`config.mk`:
```
export PLATFORM = asap7
export DESIGN_NAME = game_layer_compositor_flat
export DESIGN_NICKNAME = d
export VERILOG_FILES = /design/src/rtl/game_layer_compositor_if.sv /design/src/rtl/game_layer_compositor.sv /design/src/flat_wrapper.sv
export SDC_FILE = /design/constraint.sdc
export NUM_CORES = 1
export LEC_CHECK = 0
export ABC_CLOCK_PERIOD_IN_PS = 438
export BUFFER_PORTS_ARGS = -buffer_cell BUFx2_ASAP7_75t_R
export CELL_PAD_IN_SITES_DETAIL_PLACEMENT = 0
export CELL_PAD_IN_SITES_GLOBAL_PLACEMENT = 1
export CORE_MARGIN = 1.2
export CORE_UTILIZATION = 39
export CORNER = BC
export DETAILED_ROUTE_END_ITERATION = 8
export PLACE_DENSITY_LB_ADDON = 0.1
export SKIP_LAST_GASP = 1
export SLEW_MARGIN = 40
export SYNTH_ARGS = -nofsm -noshare
export SYNTH_HDL_FRONTEND = slang
export SYNTH_SLANG_ARGS = --single-unit
```
`constraint.sdc`:
```
# times in ps, capacitances in fF
create_clock -name clk -period 438 [get_ports clk]
set_clock_uncertainty 10 [all_clocks]
set_input_delay 109.5 -clock clk [delete_from_list [all_inputs] [get_ports clk]]
set_output_delay 109.5 -clock clk [all_outputs]
set_load 1 [all_outputs]
```
`src/rtl/game_layer_compositor_if.sv`:
```
// game_layer_compositor_if: pixel, layer and game-event bundle between the VGA
// game path and the compositor.
interface game_layer_compositor_if #(
  parameter int N_LAYERS = 8,
  parameter int RGB_W = 12
);
  localparam int SEL_W = $clog2(N_LAYERS + 1);
  logic frame_start;
  logic [N_LAYERS-1:0] layer_en;
  logic [N_LAYERS*RGB_W-1:0] layer_rgb;
  logic [RGB_W-1:0] bg_rgb;
  logic [RGB_W-1:0] start_rgb;
  logic [RGB_W-1:0] over_rgb;
  logic [RGB_W-1:0] win_rgb;
  logic key_enter;
  logic player_hit;
  logic player_dead;
  logic boss_dead;
  logic [RGB_W-1:0] pix_rgb;
  logic [SEL_W-1:0] layer_sel;
  logic [1:0] game_state;
  logic play_active;
  logic invuln;
  modport master (
    output frame_start, layer_en, layer_rgb, bg_rgb, start_rgb, over_rgb, win_rgb,
    output key_enter, player_hit, player_dead, boss_dead,
    input pix_rgb, layer_sel, game_state, play_active, invuln
  );
  modport slave (
    input frame_start, layer_en, layer_rgb, bg_rgb, start_rgb, over_rgb, win_rgb,
    input key_enter, player_hit, player_dead, boss_dead,
    output pix_rgb, layer_sel, game_state, play_active, invuln
  );
endinterface

```
`src/rtl/game_layer_compositor.sv`:
```
// game_layer_compositor: prioritised colour-keyed sprite compositor with a
// frame-synchronous START/PLAY/OVER/WIN controller and hit-blink invulnerability.
module game_layer_compositor #(
  parameter int N_LAYERS = 8,
  parameter int RGB_W = 12,
  parameter int KEY_EN = 1,
  parameter logic [RGB_W-1:0] KEY_COLOR = '0,
  parameter int BLINK_FRAMES = 120,
  parameter int BLINK_SHIFT = 3
) (
  input logic clk,
  input logic rst,
  game_layer_compositor_if.slave io
);
  localparam int SEL_W = $clog2(N_LAYERS + 1);
  typedef enum logic [1:0] {START, PLAY, OVER, WIN} state_t;
  state_t state, state_n, pend_t, pend_t_n;
  logic pend_v, pend_v_n, enter_q, enter_rise, commit;
  logic [7:0] blink, blink_n;
  logic [N_LAYERS-1:0] vis;
  logic [RGB_W-1:0] rgb_n;
  logic [SEL_W-1:0] sel_n;
  assign enter_rise = io.key_enter & ~enter_q;
  assign commit = io.frame_start & pend_v;
  assign io.game_state = state;
  assign io.play_active = state == PLAY;
  assign io.invuln = |blink;
  always_ff @(posedge clk or posedge rst)
    if (rst) begin
      state <= START;
      pend_v <= 1'b0;
      pend_t <= START;
      blink <= '0;
      enter_q <= 1'b0;
      io.pix_rgb <= '0;
      io.layer_sel <= SEL_W'(N_LAYERS);
    end else begin
      state <= state_n;
      pend_v <= pend_v_n;
      pend_t <= pend_t_n;
      blink <= blink_n;
      enter_q <= io.key_enter;
      io.pix_rgb <= rgb_n;
      io.layer_sel <= sel_n;
    end
  // Events are judged against the state held this cycle; a committing request is
  // cleared first so a same-cycle event becomes the next pending request.
  always_comb begin
    state_n = commit ? pend_t : state;
    pend_v_n = pend_v & ~commit;
    pend_t_n = pend_t;
    if (state == PLAY && io.player_dead) begin
      pend_v_n = 1'b1;
      pend_t_n = OVER;
    end else if (state == PLAY && io.boss_dead && !(pend_v_n && pend_t == OVER)) begin
      pend_v_n = 1'b1;
      pend_t_n = WIN;
    end else if (state != PLAY && enter_rise) begin
      pend_v_n = 1'b1;
      pend_t_n = state == START ? PLAY : START;
    end
    blink_n = commit ? 8'd0
            : (io.player_hit && state == PLAY && blink == 8'd0) ? 8'(BLINK_FRAMES)
            : (io.frame_start && blink != 8'd0) ? blink - 8'd1 : blink;
  end
  always_comb begin
    for (int i = 0; i < N_LAYERS; i++)
      vis[i] = io.layer_en[i] && (KEY_EN == 0 || io.layer_rgb[i*RGB_W +: RGB_W] != KEY_COLOR);
    vis[0] = vis[0] & ~(blink != 8'd0 && blink[BLINK_SHIFT]);
    rgb_n = state == START ? io.start_rgb : state == OVER ? io.over_rgb
          : state == WIN ? io.win_rgb : io.bg_rgb;
    sel_n = SEL_W'(N_LAYERS);
    if (state == PLAY)
      for (int i = N_LAYERS - 1; i >= 0; i--)
        if (vis[i]) begin
          rgb_n = io.layer_rgb[i*RGB_W +: RGB_W];
          sel_n = SEL_W'(i);
        end
  end
endmodule

```
`src/flat_wrapper.sv`:
```
// flat-port wrapper written by rule: the top's interface ports become plain ports
module game_layer_compositor_flat 
#(
  parameter int N_LAYERS = 8,
  parameter int RGB_W = 12,
  parameter int KEY_EN = 1,
  parameter logic [RGB_W-1:0] KEY_COLOR = '0,
  parameter int BLINK_FRAMES = 120,
  parameter int BLINK_SHIFT = 3
)
  (clk, rst, io_frame_start, io_layer_en, io_layer_rgb, io_bg_rgb, io_start_rgb, io_over_rgb, io_win_rgb, io_key_enter, io_player_hit, io_player_dead, io_boss_dead, io_pix_rgb, io_layer_sel, io_game_state, io_play_active, io_invuln);
  game_layer_compositor_if #(.N_LAYERS(N_LAYERS), .RGB_W(RGB_W)) io_i ();
  input logic clk;
  input logic rst;
  input wire logic [$bits(io_i.frame_start)-1:0] io_frame_start;
  input wire logic [$bits(io_i.layer_en)-1:0] io_layer_en;
  input wire logic [$bits(io_i.layer_rgb)-1:0] io_layer_rgb;
  input wire logic [$bits(io_i.bg_rgb)-1:0] io_bg_rgb;
  input wire logic [$bits(io_i.start_rgb)-1:0] io_start_rgb;
  input wire logic [$bits(io_i.over_rgb)-1:0] io_over_rgb;
  input wire logic [$bits(io_i.win_rgb)-1:0] io_win_rgb;
  input wire logic [$bits(io_i.key_enter)-1:0] io_key_enter;
  input wire logic [$bits(io_i.player_hit)-1:0] io_player_hit;
  input wire logic [$bits(io_i.player_dead)-1:0] io_player_dead;
  input wire logic [$bits(io_i.boss_dead)-1:0] io_boss_dead;
  output wire logic [$bits(io_i.pix_rgb)-1:0] io_pix_rgb;
  output wire logic [$bits(io_i.layer_sel)-1:0] io_layer_sel;
  output wire logic [$bits(io_i.game_state)-1:0] io_game_state;
  output wire logic [$bits(io_i.play_active)-1:0] io_play_active;
  output wire logic [$bits(io_i.invuln)-1:0] io_invuln;
  assign io_i.frame_start = io_frame_start;
  assign io_i.layer_en = io_layer_en;
  assign io_i.layer_rgb = io_layer_rgb;
  assign io_i.bg_rgb = io_bg_rgb;
  assign io_i.start_rgb = io_start_rgb;
  assign io_i.over_rgb = io_over_rgb;
  assign io_i.win_rgb = io_win_rgb;
  assign io_i.key_enter = io_key_enter;
  assign io_i.player_hit = io_player_hit;
  assign io_i.player_dead = io_player_dead;
  assign io_i.boss_dead = io_boss_dead;
  assign io_pix_rgb = io_i.pix_rgb;
  assign io_layer_sel = io_i.layer_sel;
  assign io_game_state = io_i.game_state;
  assign io_play_active = io_i.play_active;
  assign io_invuln = io_i.invuln;
  game_layer_compositor #(.N_LAYERS(N_LAYERS), .RGB_W(RGB_W), .KEY_EN(KEY_EN), .KEY_COLOR(KEY_COLOR), .BLINK_FRAMES(BLINK_FRAMES), .BLINK_SHIFT(BLINK_SHIFT)) u_core (.clk(clk), .rst(rst), .io(io_i));
endmodule
```
==> results of run 1 <==
[cells in the mapped netlist]
master	count	area share, %
AND2x2	11	1.9
AND3x1	11	1.9
AND4x1	2	0.40
AO21x1	34	5.9
AO221x1	17	4.9
AO222x2	1	0.34
AO22x1	4	1.0
AO22x2	2	0.57
AO32x1	3	0.69
AOI211x1	1	0.34
AOI21x1	16	3.7
AOI221x1	1	0.40
AOI22x1	4	1.1
BUFx2	15	2.2
BUFx3	5	0.86
BUFx4f	2	0.46
BUFx6f	2	0.57
DFFASRHQNx1	30	22
INVx1	72	6.2
INVx2	2	0.23
NAND2x1	42	7.2
NAND2x2	1	0.29
NOR2x1	23	4.0
NOR3x1	5	1.6
OA211x2	33	7.6
OA21x2	25	5.0
OA22x2	7	2.0
OA31x2	8	3.4
OAI21x1	8	1.8
OR2x2	7	1.2
OR3x1	15	2.6
OR3x2	1	0.20
OR4x1	28	5.6
TIEHIx1	1	0.086
XNOR2x1	2	0.69
XNOR2x2	1	0.32
XOR2x2	1	0.32
[registers in the layout (all words and copies together) (netlist names)]
signal,flops
u_core.blink,8
u_core.enter_q,1
u_core.io.game_state,2
u_core.io.layer_sel,4
u_core.io.pix_rgb,12
u_core.pend_t,2
u_core.pend_v,1
[layout make-up]
cell class                 count  area share, %
tie                           30           1.97
clock inverter                 1          0.131
sequential                    30           17.0
clock buffer                   7           1.38
multi-input combinational    314           51.0
tap                           82           3.58
inverter                      74           4.89
timing repair buffer         181           20.0
[per-layer routing]
metal / share of wire, % / global-route usage [%] / wire length, microns
M2: 37 / 22.3 / 604
M3: 43 / 17.9 / 705
M4: 12 / 4.17 / 196
M5: 7.1 / 4.74 / 115
M6: 0 / 0 / 0
M7: 0 / 0 / 0
[critical path, delay by kind of cell, from the launching register on]
| kind | cells | cell delay, ps |
|---|---|---|
| simple gates | 1 | 39 |
| buf+inv | 3 | 89 |
| flops | 1 | 70 |
[path summary, 6_finish.rpt]
kind | endpoint | slack, ps | cells past startpoint
worst min-delay path | u_core.pend_v$_DFF_PP0_ | 31 | 1
max in group asynchronous | u_core.io.layer_sel[3]$_DFF_PP1_ | 296 | 3
min in group asynchronous | u_core.io.pix_rgb[10]$_DFF_PP0_ | 72 | 2
worst min register to register | u_core.pend_v$_DFF_PP0_ | 31 | 1
worst max-delay path | io_play_active | 71 | 4
worst max register to register | u_core.blink[5]$_DFFE_PP0P_ | 133 | 7
[logic make-up (layout without fill, tap and decap cells)]
group                     count (synthesis)  count (layout)  synth area share [%]
AOI/OAI and AO/OA                       164             164                  38.8
and+or+nand+nor                         146             146                  26.9
buffers and inverters                    98             263                  10.5
DFF                                      30              30                  22.4
xor gates and xnor gates                  4               4                  1.32
other                                     1              30                0.0861
[stage by stage]
| stage | cell area (sq um) | instances |
|---|---|---|
| floorplan | 52.1 | 472 |
| global placement | 65.4 | 709 |
| detailed placement | 65.7 | 711 |
| CTS | 66.7 | 719 |
| finish | 66.7 | 719 |
| global route | 66.7 | 719 |
[power by group through the flow]
| stage | clock [mW] | combinational (mW) | sequential, mW |
|---|---|---|---|
| 2_1_floorplan | 0 | 0.426 | 0.193 |
| 3_3_place_gp | 0 | 0.526 | 0.202 |
| 3_5_place_dp | 0 | 0.528 | 0.202 |
| 4_1_cts | 0.0938 | 0.530 | 0.200 |
| 5_1_grt | 0.0970 | 0.554 | 0.203 |
| 6_report | 0.0927 | 0.528 | 0.199 |
==> out/results.ini, run 1 <==
[run_status]
outcome=finished, final reports clean

[detailed_routing]
wl_per_cell_microns=2.26
drtIter0Drc=150
ant_nets=0
dr.pass1.iters=4
drc_errors=0
routed_wl_microns=1620
avgViaCountPerCell=6.99
vias=5024

[floorplanning]
die_x_microns=13.8
ios=179
dieArea_sq_um=191
start_util_pct=40.5
rows=41
die_y_microns=13.8
core_sq_um=126

[clock_network]
cts_tree=done
post-cts-setup-buffers=0
cts-buffers-inserted=5
cts-root-buf=BUFx4
numClockSinks=30
cts_max_path_buffers=2
clk_latency_ps=41
clk_pin_slew_ps=16
ctsResizeCount=0
cts.htree.levels=2
cts_hold_buf=0

[worst_setup_path]
crit_chain=INVx2, NAND2x2, INVx2, BUFx2
crit_fanout=18
crit_path_top_delay_cell=DFFASRHQNx1
cpPeakStageDelay_ps=70
startpoint_type=register
critPathRequiredTime_ps=319
arrival_ps=247
cp-startpoint=u_core.io.game_state[0]$_DFFE_PP0P_
cp-end-kind=primary output
crit_type=register to primary output
rr_startpoint=u_core.io.game_state[0]$_DFFE_PP0P_
cpMostUsedCell=INVx2

[sta]
hold_ws_ps=31.3
worstMarginPinSlew_ps=122
max_freq_mhz=2730
period_share_pct=83.7
relSlewSlack_pct=61.8
final-hold-violation-count=0
maxSlewViolCount=0
setup_viol=0
layout_setup_ws_ps=71.5
fin_tns_setup_ps=0
period_needed_ps=367
rsz0062_at_grt=false

[final_layout]
final_cell_mix=BUFx2, INVx1, NAND2x1
area_growth_pct=31.4
regArea_sq_um=11.4
mostFrequentLayoutCell=BUFx2
fin_util_pct=53.2
multi_input_area_sq_um=34.0
fin_nets=795
diodes=0
drive_gt1_share_pct=45.4
fillers=732

[place]
gp_congestion=0.596
hpwl_microns=1400
placement.io_buffers=178
dp_slack_ps=111

[global_route]
grt_first_pass_wirelength_microns=2430
overflow=0
track_usage_pct=9.95
grt_pass1_vias=4816
grt_max_degree=51

[min_path]
hold_start=u_core.pend_v$_DFF_PP0_
holdCritPathClass=register to register

[yosys]
syn_inst=443
syn_area_sq_um=50.8
synth_area_per_cell_sq_um=0.115
yosysSeqAreaShare_pct=22.4
yosysWarnings=1
synthDistinctLibCells=37
ys_ff_latch=30

[power]
clkPwrFrac_pct=11.3
seq_power_share_pct=24.3
combPwrFrac_pct=64.4
p_per_area_mw_per_mm2=12300
swShare_pct=40.3
p_total_mw=0.820
vdd_drop_max_v=0.00340
intPower_mw=0.490
cellLeakagePower_nw=34.6
switchingPower_mw=0.330

[run]
cap_violations=0

Note: power is estimated with default switching activity, not from simulation.
==> inputs of run 2 (changes only) <==
- ABC_CLOCK_PERIOD_IN_PS: 438 -> 330
- CORE_UTILIZATION: 39 -> 33
- clock period: 438 -> 330 ps (I/O delays scaled with it)
==> run 2 against run 1 <==
Compared with the run above: via count increased by 1.9%; die area increased by 15%; utilization decreased by 8.5 points; sequential cell count unchanged; setup slack got worse by 59 ps; largest cell class unchanged.
==> out/results.ini, run 2 (same netlist as run 1, synthesis figures left out) <==
[run_status]
outcome=finished, final reports clean

[worst_setup_path]
cpMostUsedCell=INVx2
cp-end-kind=primary output
startpoint_type=register
arrival_ps=225
crit_chain=BUFx3, INVx2, NAND2x2, INVx2, BUFx2
critPathRequiredTime_ps=238
worstPathBufferInverterCount=4
crit_type=register to primary output
reg2reg_depth=8
crit_path_top_delay_cell=DFFASRHQNx1
cpPeakStageDelay_ps=40
cp_top_family=buffers and inverters
path_depth=5
crit_fanout=18

[final_layout]
largestRegisters=u_core.io.pix_rgb x12, u_core.blink x8, u_core.io.layer_sel x4
final_cell_mix=BUFx2, INVx1, NAND2x1
fillers=878
diodes=0
drive_gt1_share_pct=45.5
mostFrequentLayoutCell=BUFx2
largest_register=u_core.io.pix_rgb
fin_cells=728
largest_reg_flops=12
area_growth_pct=31.6
fin_nets=797

[place]
hpwl_microns=1470
gp_congestion=0.582
place_inst=721
dp_slack_ps=46.6
placement.io_buffers=178

[sta]
worstMarginPinSlew_ps=84.3
fin_tns_setup_ps=0
max_freq_mhz=3150
setup_viol=0
period_share_pct=96.2
relSlewSlack_pct=73.7
period_needed_ps=317
hold_ws_ps=31.5
final-hold-violation-count=0
maxSlewViolCount=0
rsz0062_at_grt=false
layout_setup_ws_ps=12.6

[floorplanning]
core_sq_um=150
die_x_microns=14.8
dieArea_sq_um=219
start_util_pct=33.9
ios=179
rows=45
die_y_microns=14.8

[detailed_routing]
dr.pass1.iters=4
drc_errors=0
ant_nets=0
wl_per_cell_microns=2.37
vias=5121
drtIter0Drc=141
routed_wl_microns=1720
avgViaCountPerCell=7.03

[clock_network]
numClockSinks=30
cts_hold_buf=0
clk_latency_ps=41
ctsResizeCount=0
cts_tree=done
cts.htree.levels=2
post-cts-setup-buffers=0
cts-buffers-inserted=5
cts-root-buf=BUFx4
cts_max_path_buffers=2
clk_pin_slew_ps=15

[global_route]
grt_first_pass_wirelength_microns=2510
grt_max_degree=51
overflow=0
track_usage_pct=9.26
grt_pass1_vias=4887

[power]
clkPwrFrac_pct=9.3
seq_power_share_pct=24.0
intPower_mw=0.632
vdd_drop_max_v=0.00349
combPwrFrac_pct=66.7
swShare_pct=41.1
switchingPower_mw=0.441
cellLeakagePower_nw=34.4
p_per_area_mw_per_mm2=16000

[run]
cap_violations=0

[min_path]
min_path_cells=1
holdCritPathClass=register to register

-- run 2: through the flow --
stage          total power [mW]  instance area [sq um]  utilization, %
4_1_cts                    1.08                   66.8            44.7
3_3_place_gp              0.978                   66.1            44.2
6_report                   1.07                   66.8            44.7
3_5_place_dp              0.979                   66.1            44.2
2_1_floorplan             0.821                   52.1               -
5_1_grt                    1.12                   66.8            44.7
-- run 2: layout make-up --
class                      instances  area [sq um]  share of cell area [%]
clock buffer                       6         0.685                    1.03
clock inverter                     1        0.0729                   0.109
inverter                          74          3.27                    4.89
multi-input combinational        314          34.0                    50.9
sequential                        30          11.4                    17.0
tap                               90          2.62                    3.93
tie                               30          1.31                    1.96
timing repair buffer             183          13.5                    20.2
-- run 2: final timing paths --
kind                                                      from                                to  slack (ps)
setup / recovery           u_core.io.game_state[0]$_DFFE_PP0P_                    io_play_active          13
hold / removal                         u_core.pend_v$_DFF_PP0_           u_core.pend_v$_DFF_PP0_          32
min in group asynchronous                                  rst       u_core.blink[3]$_DFFE_PP0P_          55
setup reg to reg           u_core.io.game_state[0]$_DFFE_PP0P_       u_core.blink[4]$_DFFE_PP0P_          45
max in group asynchronous                                  rst  u_core.io.layer_sel[3]$_DFF_PP1_         215
hold reg to reg                        u_core.pend_v$_DFF_PP0_           u_core.pend_v$_DFF_PP0_          32
-- run 2: metal layers --
| layer | wire (microns) | up-vias | track usage [%] |
|---|---|---|---|
| M4 | 201 | 105 | 3.64 |
| M5 | 125 | 0 | 4.32 |
| M3 | 741 | 376 | 16.6 |
| M7 | 0 | - | 0 |
| M1 | - | 1944 | - |
| M2 | 654 | 2696 | 21.0 |
| M6 | 0 | 0 | 0 |
-- run 2: power by group through the flow --
| stage | clock network (mW) | registers [mW] | logic, mW |
|---|---|---|---|
| CTS | 0.101 | 0.258 | 0.720 |
| global route | 0.106 | 0.260 | 0.752 |
| floorplan | 0 | 0.256 | 0.565 |
| global placement | 0 | 0.260 | 0.718 |
| detailed placement | 0 | 0.261 | 0.718 |
| finish | 0.100 | 0.257 | 0.715 |
==> inputs of run 3 (changes only) <==
- CELL_PAD_IN_SITES_DETAIL_PLACEMENT: 0 -> 1
- CELL_PAD_IN_SITES_GLOBAL_PLACEMENT: 1 -> 2
- CORE_UTILIZATION: 33 -> 26
==> run 3 against run 2 <==
Compared with the run above: clock power is essentially flat; register-to-register slack gained 12 ps; hold slack is essentially flat; setup slack gained 11 ps; power grew 0.84%; combinational power is essentially flat; sequential cell count is the same; fmax grew 3.4%; largest cell class unchanged; sequential power grew 3%; first-iteration DRC count shrank 9.2%; global-route usage shrank 0.72 points; utilization shrank 9.7 points.
==> out/results.ini, run 3 (same netlist as run 1, synthesis figures left out) <==
[run_status]
outcome=finished, final reports clean

[floorplanning]
die_x_microns=16.4
start_util_pct=26.5
core_sq_um=192
ios=179
die_y_microns=16.4
dieArea_sq_um=268
rows=51

[final_layout]
finalInstanceArea_sq_um=67.2
drive_gt1_share_pct=45.5
final_cell_mix=BUFx2, INVx1, NAND2x1
area_growth_pct=32.3
largest_register=u_core.io.pix_rgb
fin_nets=797
diodes=0
multi_input_area_sq_um=34.0
largestRegisters=u_core.io.pix_rgb x12, u_core.blink x8, u_core.io.layer_sel x4
regArea_sq_um=11.4
fillers=1278
mostFrequentLayoutCell=BUFx2
largest_reg_flops=12

[detailed_routing]
routed_wl_microns=1930
avgViaCountPerCell=6.99
vias=5175
wl_per_cell_microns=2.61
dr.pass1.iters=4
drc_errors=0
drtIter0Drc=128
ant_nets=0

[sta]
rsz0062_at_grt=false
period_share_pct=93.0
final-hold-violation-count=0
maxSlewViolCount=0
period_needed_ps=307
setup_viol=0
relSlewSlack_pct=61.1
hold_ws_ps=31.5
max_freq_mhz=3260
fin_tns_setup_ps=0
worstMarginPinSlew_ps=125

[worst_setup_path]
critPathRequiredTime_ps=238
crit_type=register to primary output
path_depth=4
crit_chain=INVx2, NAND2x2, INVx2, BUFx2
cpMostUsedCell=INVx2
rr_startpoint=u_core.io.game_state[0]$_DFFE_PP0P_
cp-end-kind=primary output
arrival_ps=214
reg2reg_depth=7
crit_fanout=17
crit_path_top_delay_cell=DFFASRHQNx1
cp-startpoint=u_core.io.game_state[0]$_DFFE_PP0P_
worstPathBufferInverterCount=3
startpoint_type=register
cpPeakStageDelay_ps=70
cp_top_family=buffers and inverters

[place]
hpwl_microns=1660
dpl-instance-area_sq_um=66.4
gp_congestion=0.578
placement.io_buffers=178

[clock_network]
cts-root-buf=BUFx4
cts_hold_buf=0
cts_max_path_buffers=2
post-cts-setup-buffers=0
clk_latency_ps=41
ctsResizeCount=0
clk_pin_slew_ps=15
cts-buffers-inserted=5
numClockSinks=30
cts.htree.levels=2
cts_tree=done

[global_route]
grt_pass1_vias=5058
track_usage_pct=8.54
grt_first_pass_wirelength_microns=2830
grt_max_degree=51
overflow=0

[min_path]
hold_start=u_core.pend_v$_DFF_PP0_
min_path_cells=1
holdCritPathClass=register to register

[power]
vdd_drop_max_v=0.00491
cellLeakagePower_nw=34.4
p_per_area_mw_per_mm2=16100

[run]
cap_violations=0

-- run 3: cell counts in the layout (fill, tap and decap cells not counted) --
No cell type changed its count.
-- run 3: layout make-up --
| cell class | count | share of cell area, % |
|---|---|---|
| repair buffers | 183 | 20.0 |
| well taps | 102 | 4.43 |
| inverters | 74 | 4.86 |
| clock inverters | 1 | 0.108 |
| flip-flops and latches | 30 | 16.9 |
| clock buffers | 6 | 1.02 |
| multi-input cells | 314 | 50.7 |
| tie cells | 30 | 1.95 |
-- run 3: worst reg2reg max path, stage delays in order (launching register included) --
cell,delay [ps]
DFFASRHQNx1,70
INVx2,35
NAND2x2,19
INVx2,25
AO32x1,44
OA21x2,29
AOI21x1,10
OA21x2,17
-- run 3: power breakdown --
group / leakage [nW] / total, mW / internal [mW] / switching, mW
Sequential: 3.46 / 0.265 / 0.220 / 0.0453
Combinational: 30.4 / 0.714 / 0.360 / 0.355
Clock: 0.582 / 0.102 / 0.0514 / 0.0504
Total: 34.4 / 1.08 / 0.631 / 0.450
-- run 3: metal layers --
layer,wire length [microns],track usage [%],up-vias,share of wire [%]
M1,-,-,1945,-
M2,760,19.1,2754,39
M3,845,16.1,358,44
M4,185,2.75,116,9.6
M5,140,3.92,2,7.3
M6,0,0,0,0
M7,0,0,-,0
-- run 3: per-stage QoR --
stage	total power, mW	util, %	setup WS (ps)	instances
after floorplan	0.821	-	74.3	472
after global placement	0.991	34.6	44.9	733
after detailed placement	0.993	34.6	43.8	733
after CTS	1.10	35.0	14.8	740
after global routing	1.14	35.0	7.40	740
final	1.08	35.0	23.2	740
-- run 3: final timing paths --
path,to,slack [ps]
max in group asynchronous,u_core.io.pix_rgb[9]$_DFF_PP0_,186
min in group asynchronous,u_core.blink[2]$_DFFE_PP0P_,61
worst min-delay path,u_core.pend_v$_DFF_PP0_,31
worst max-delay path,io_play_active,23
worst min register to register,u_core.pend_v$_DFF_PP0_,31
worst max register to register,u_core.blink[5]$_DFFE_PP0P_,57
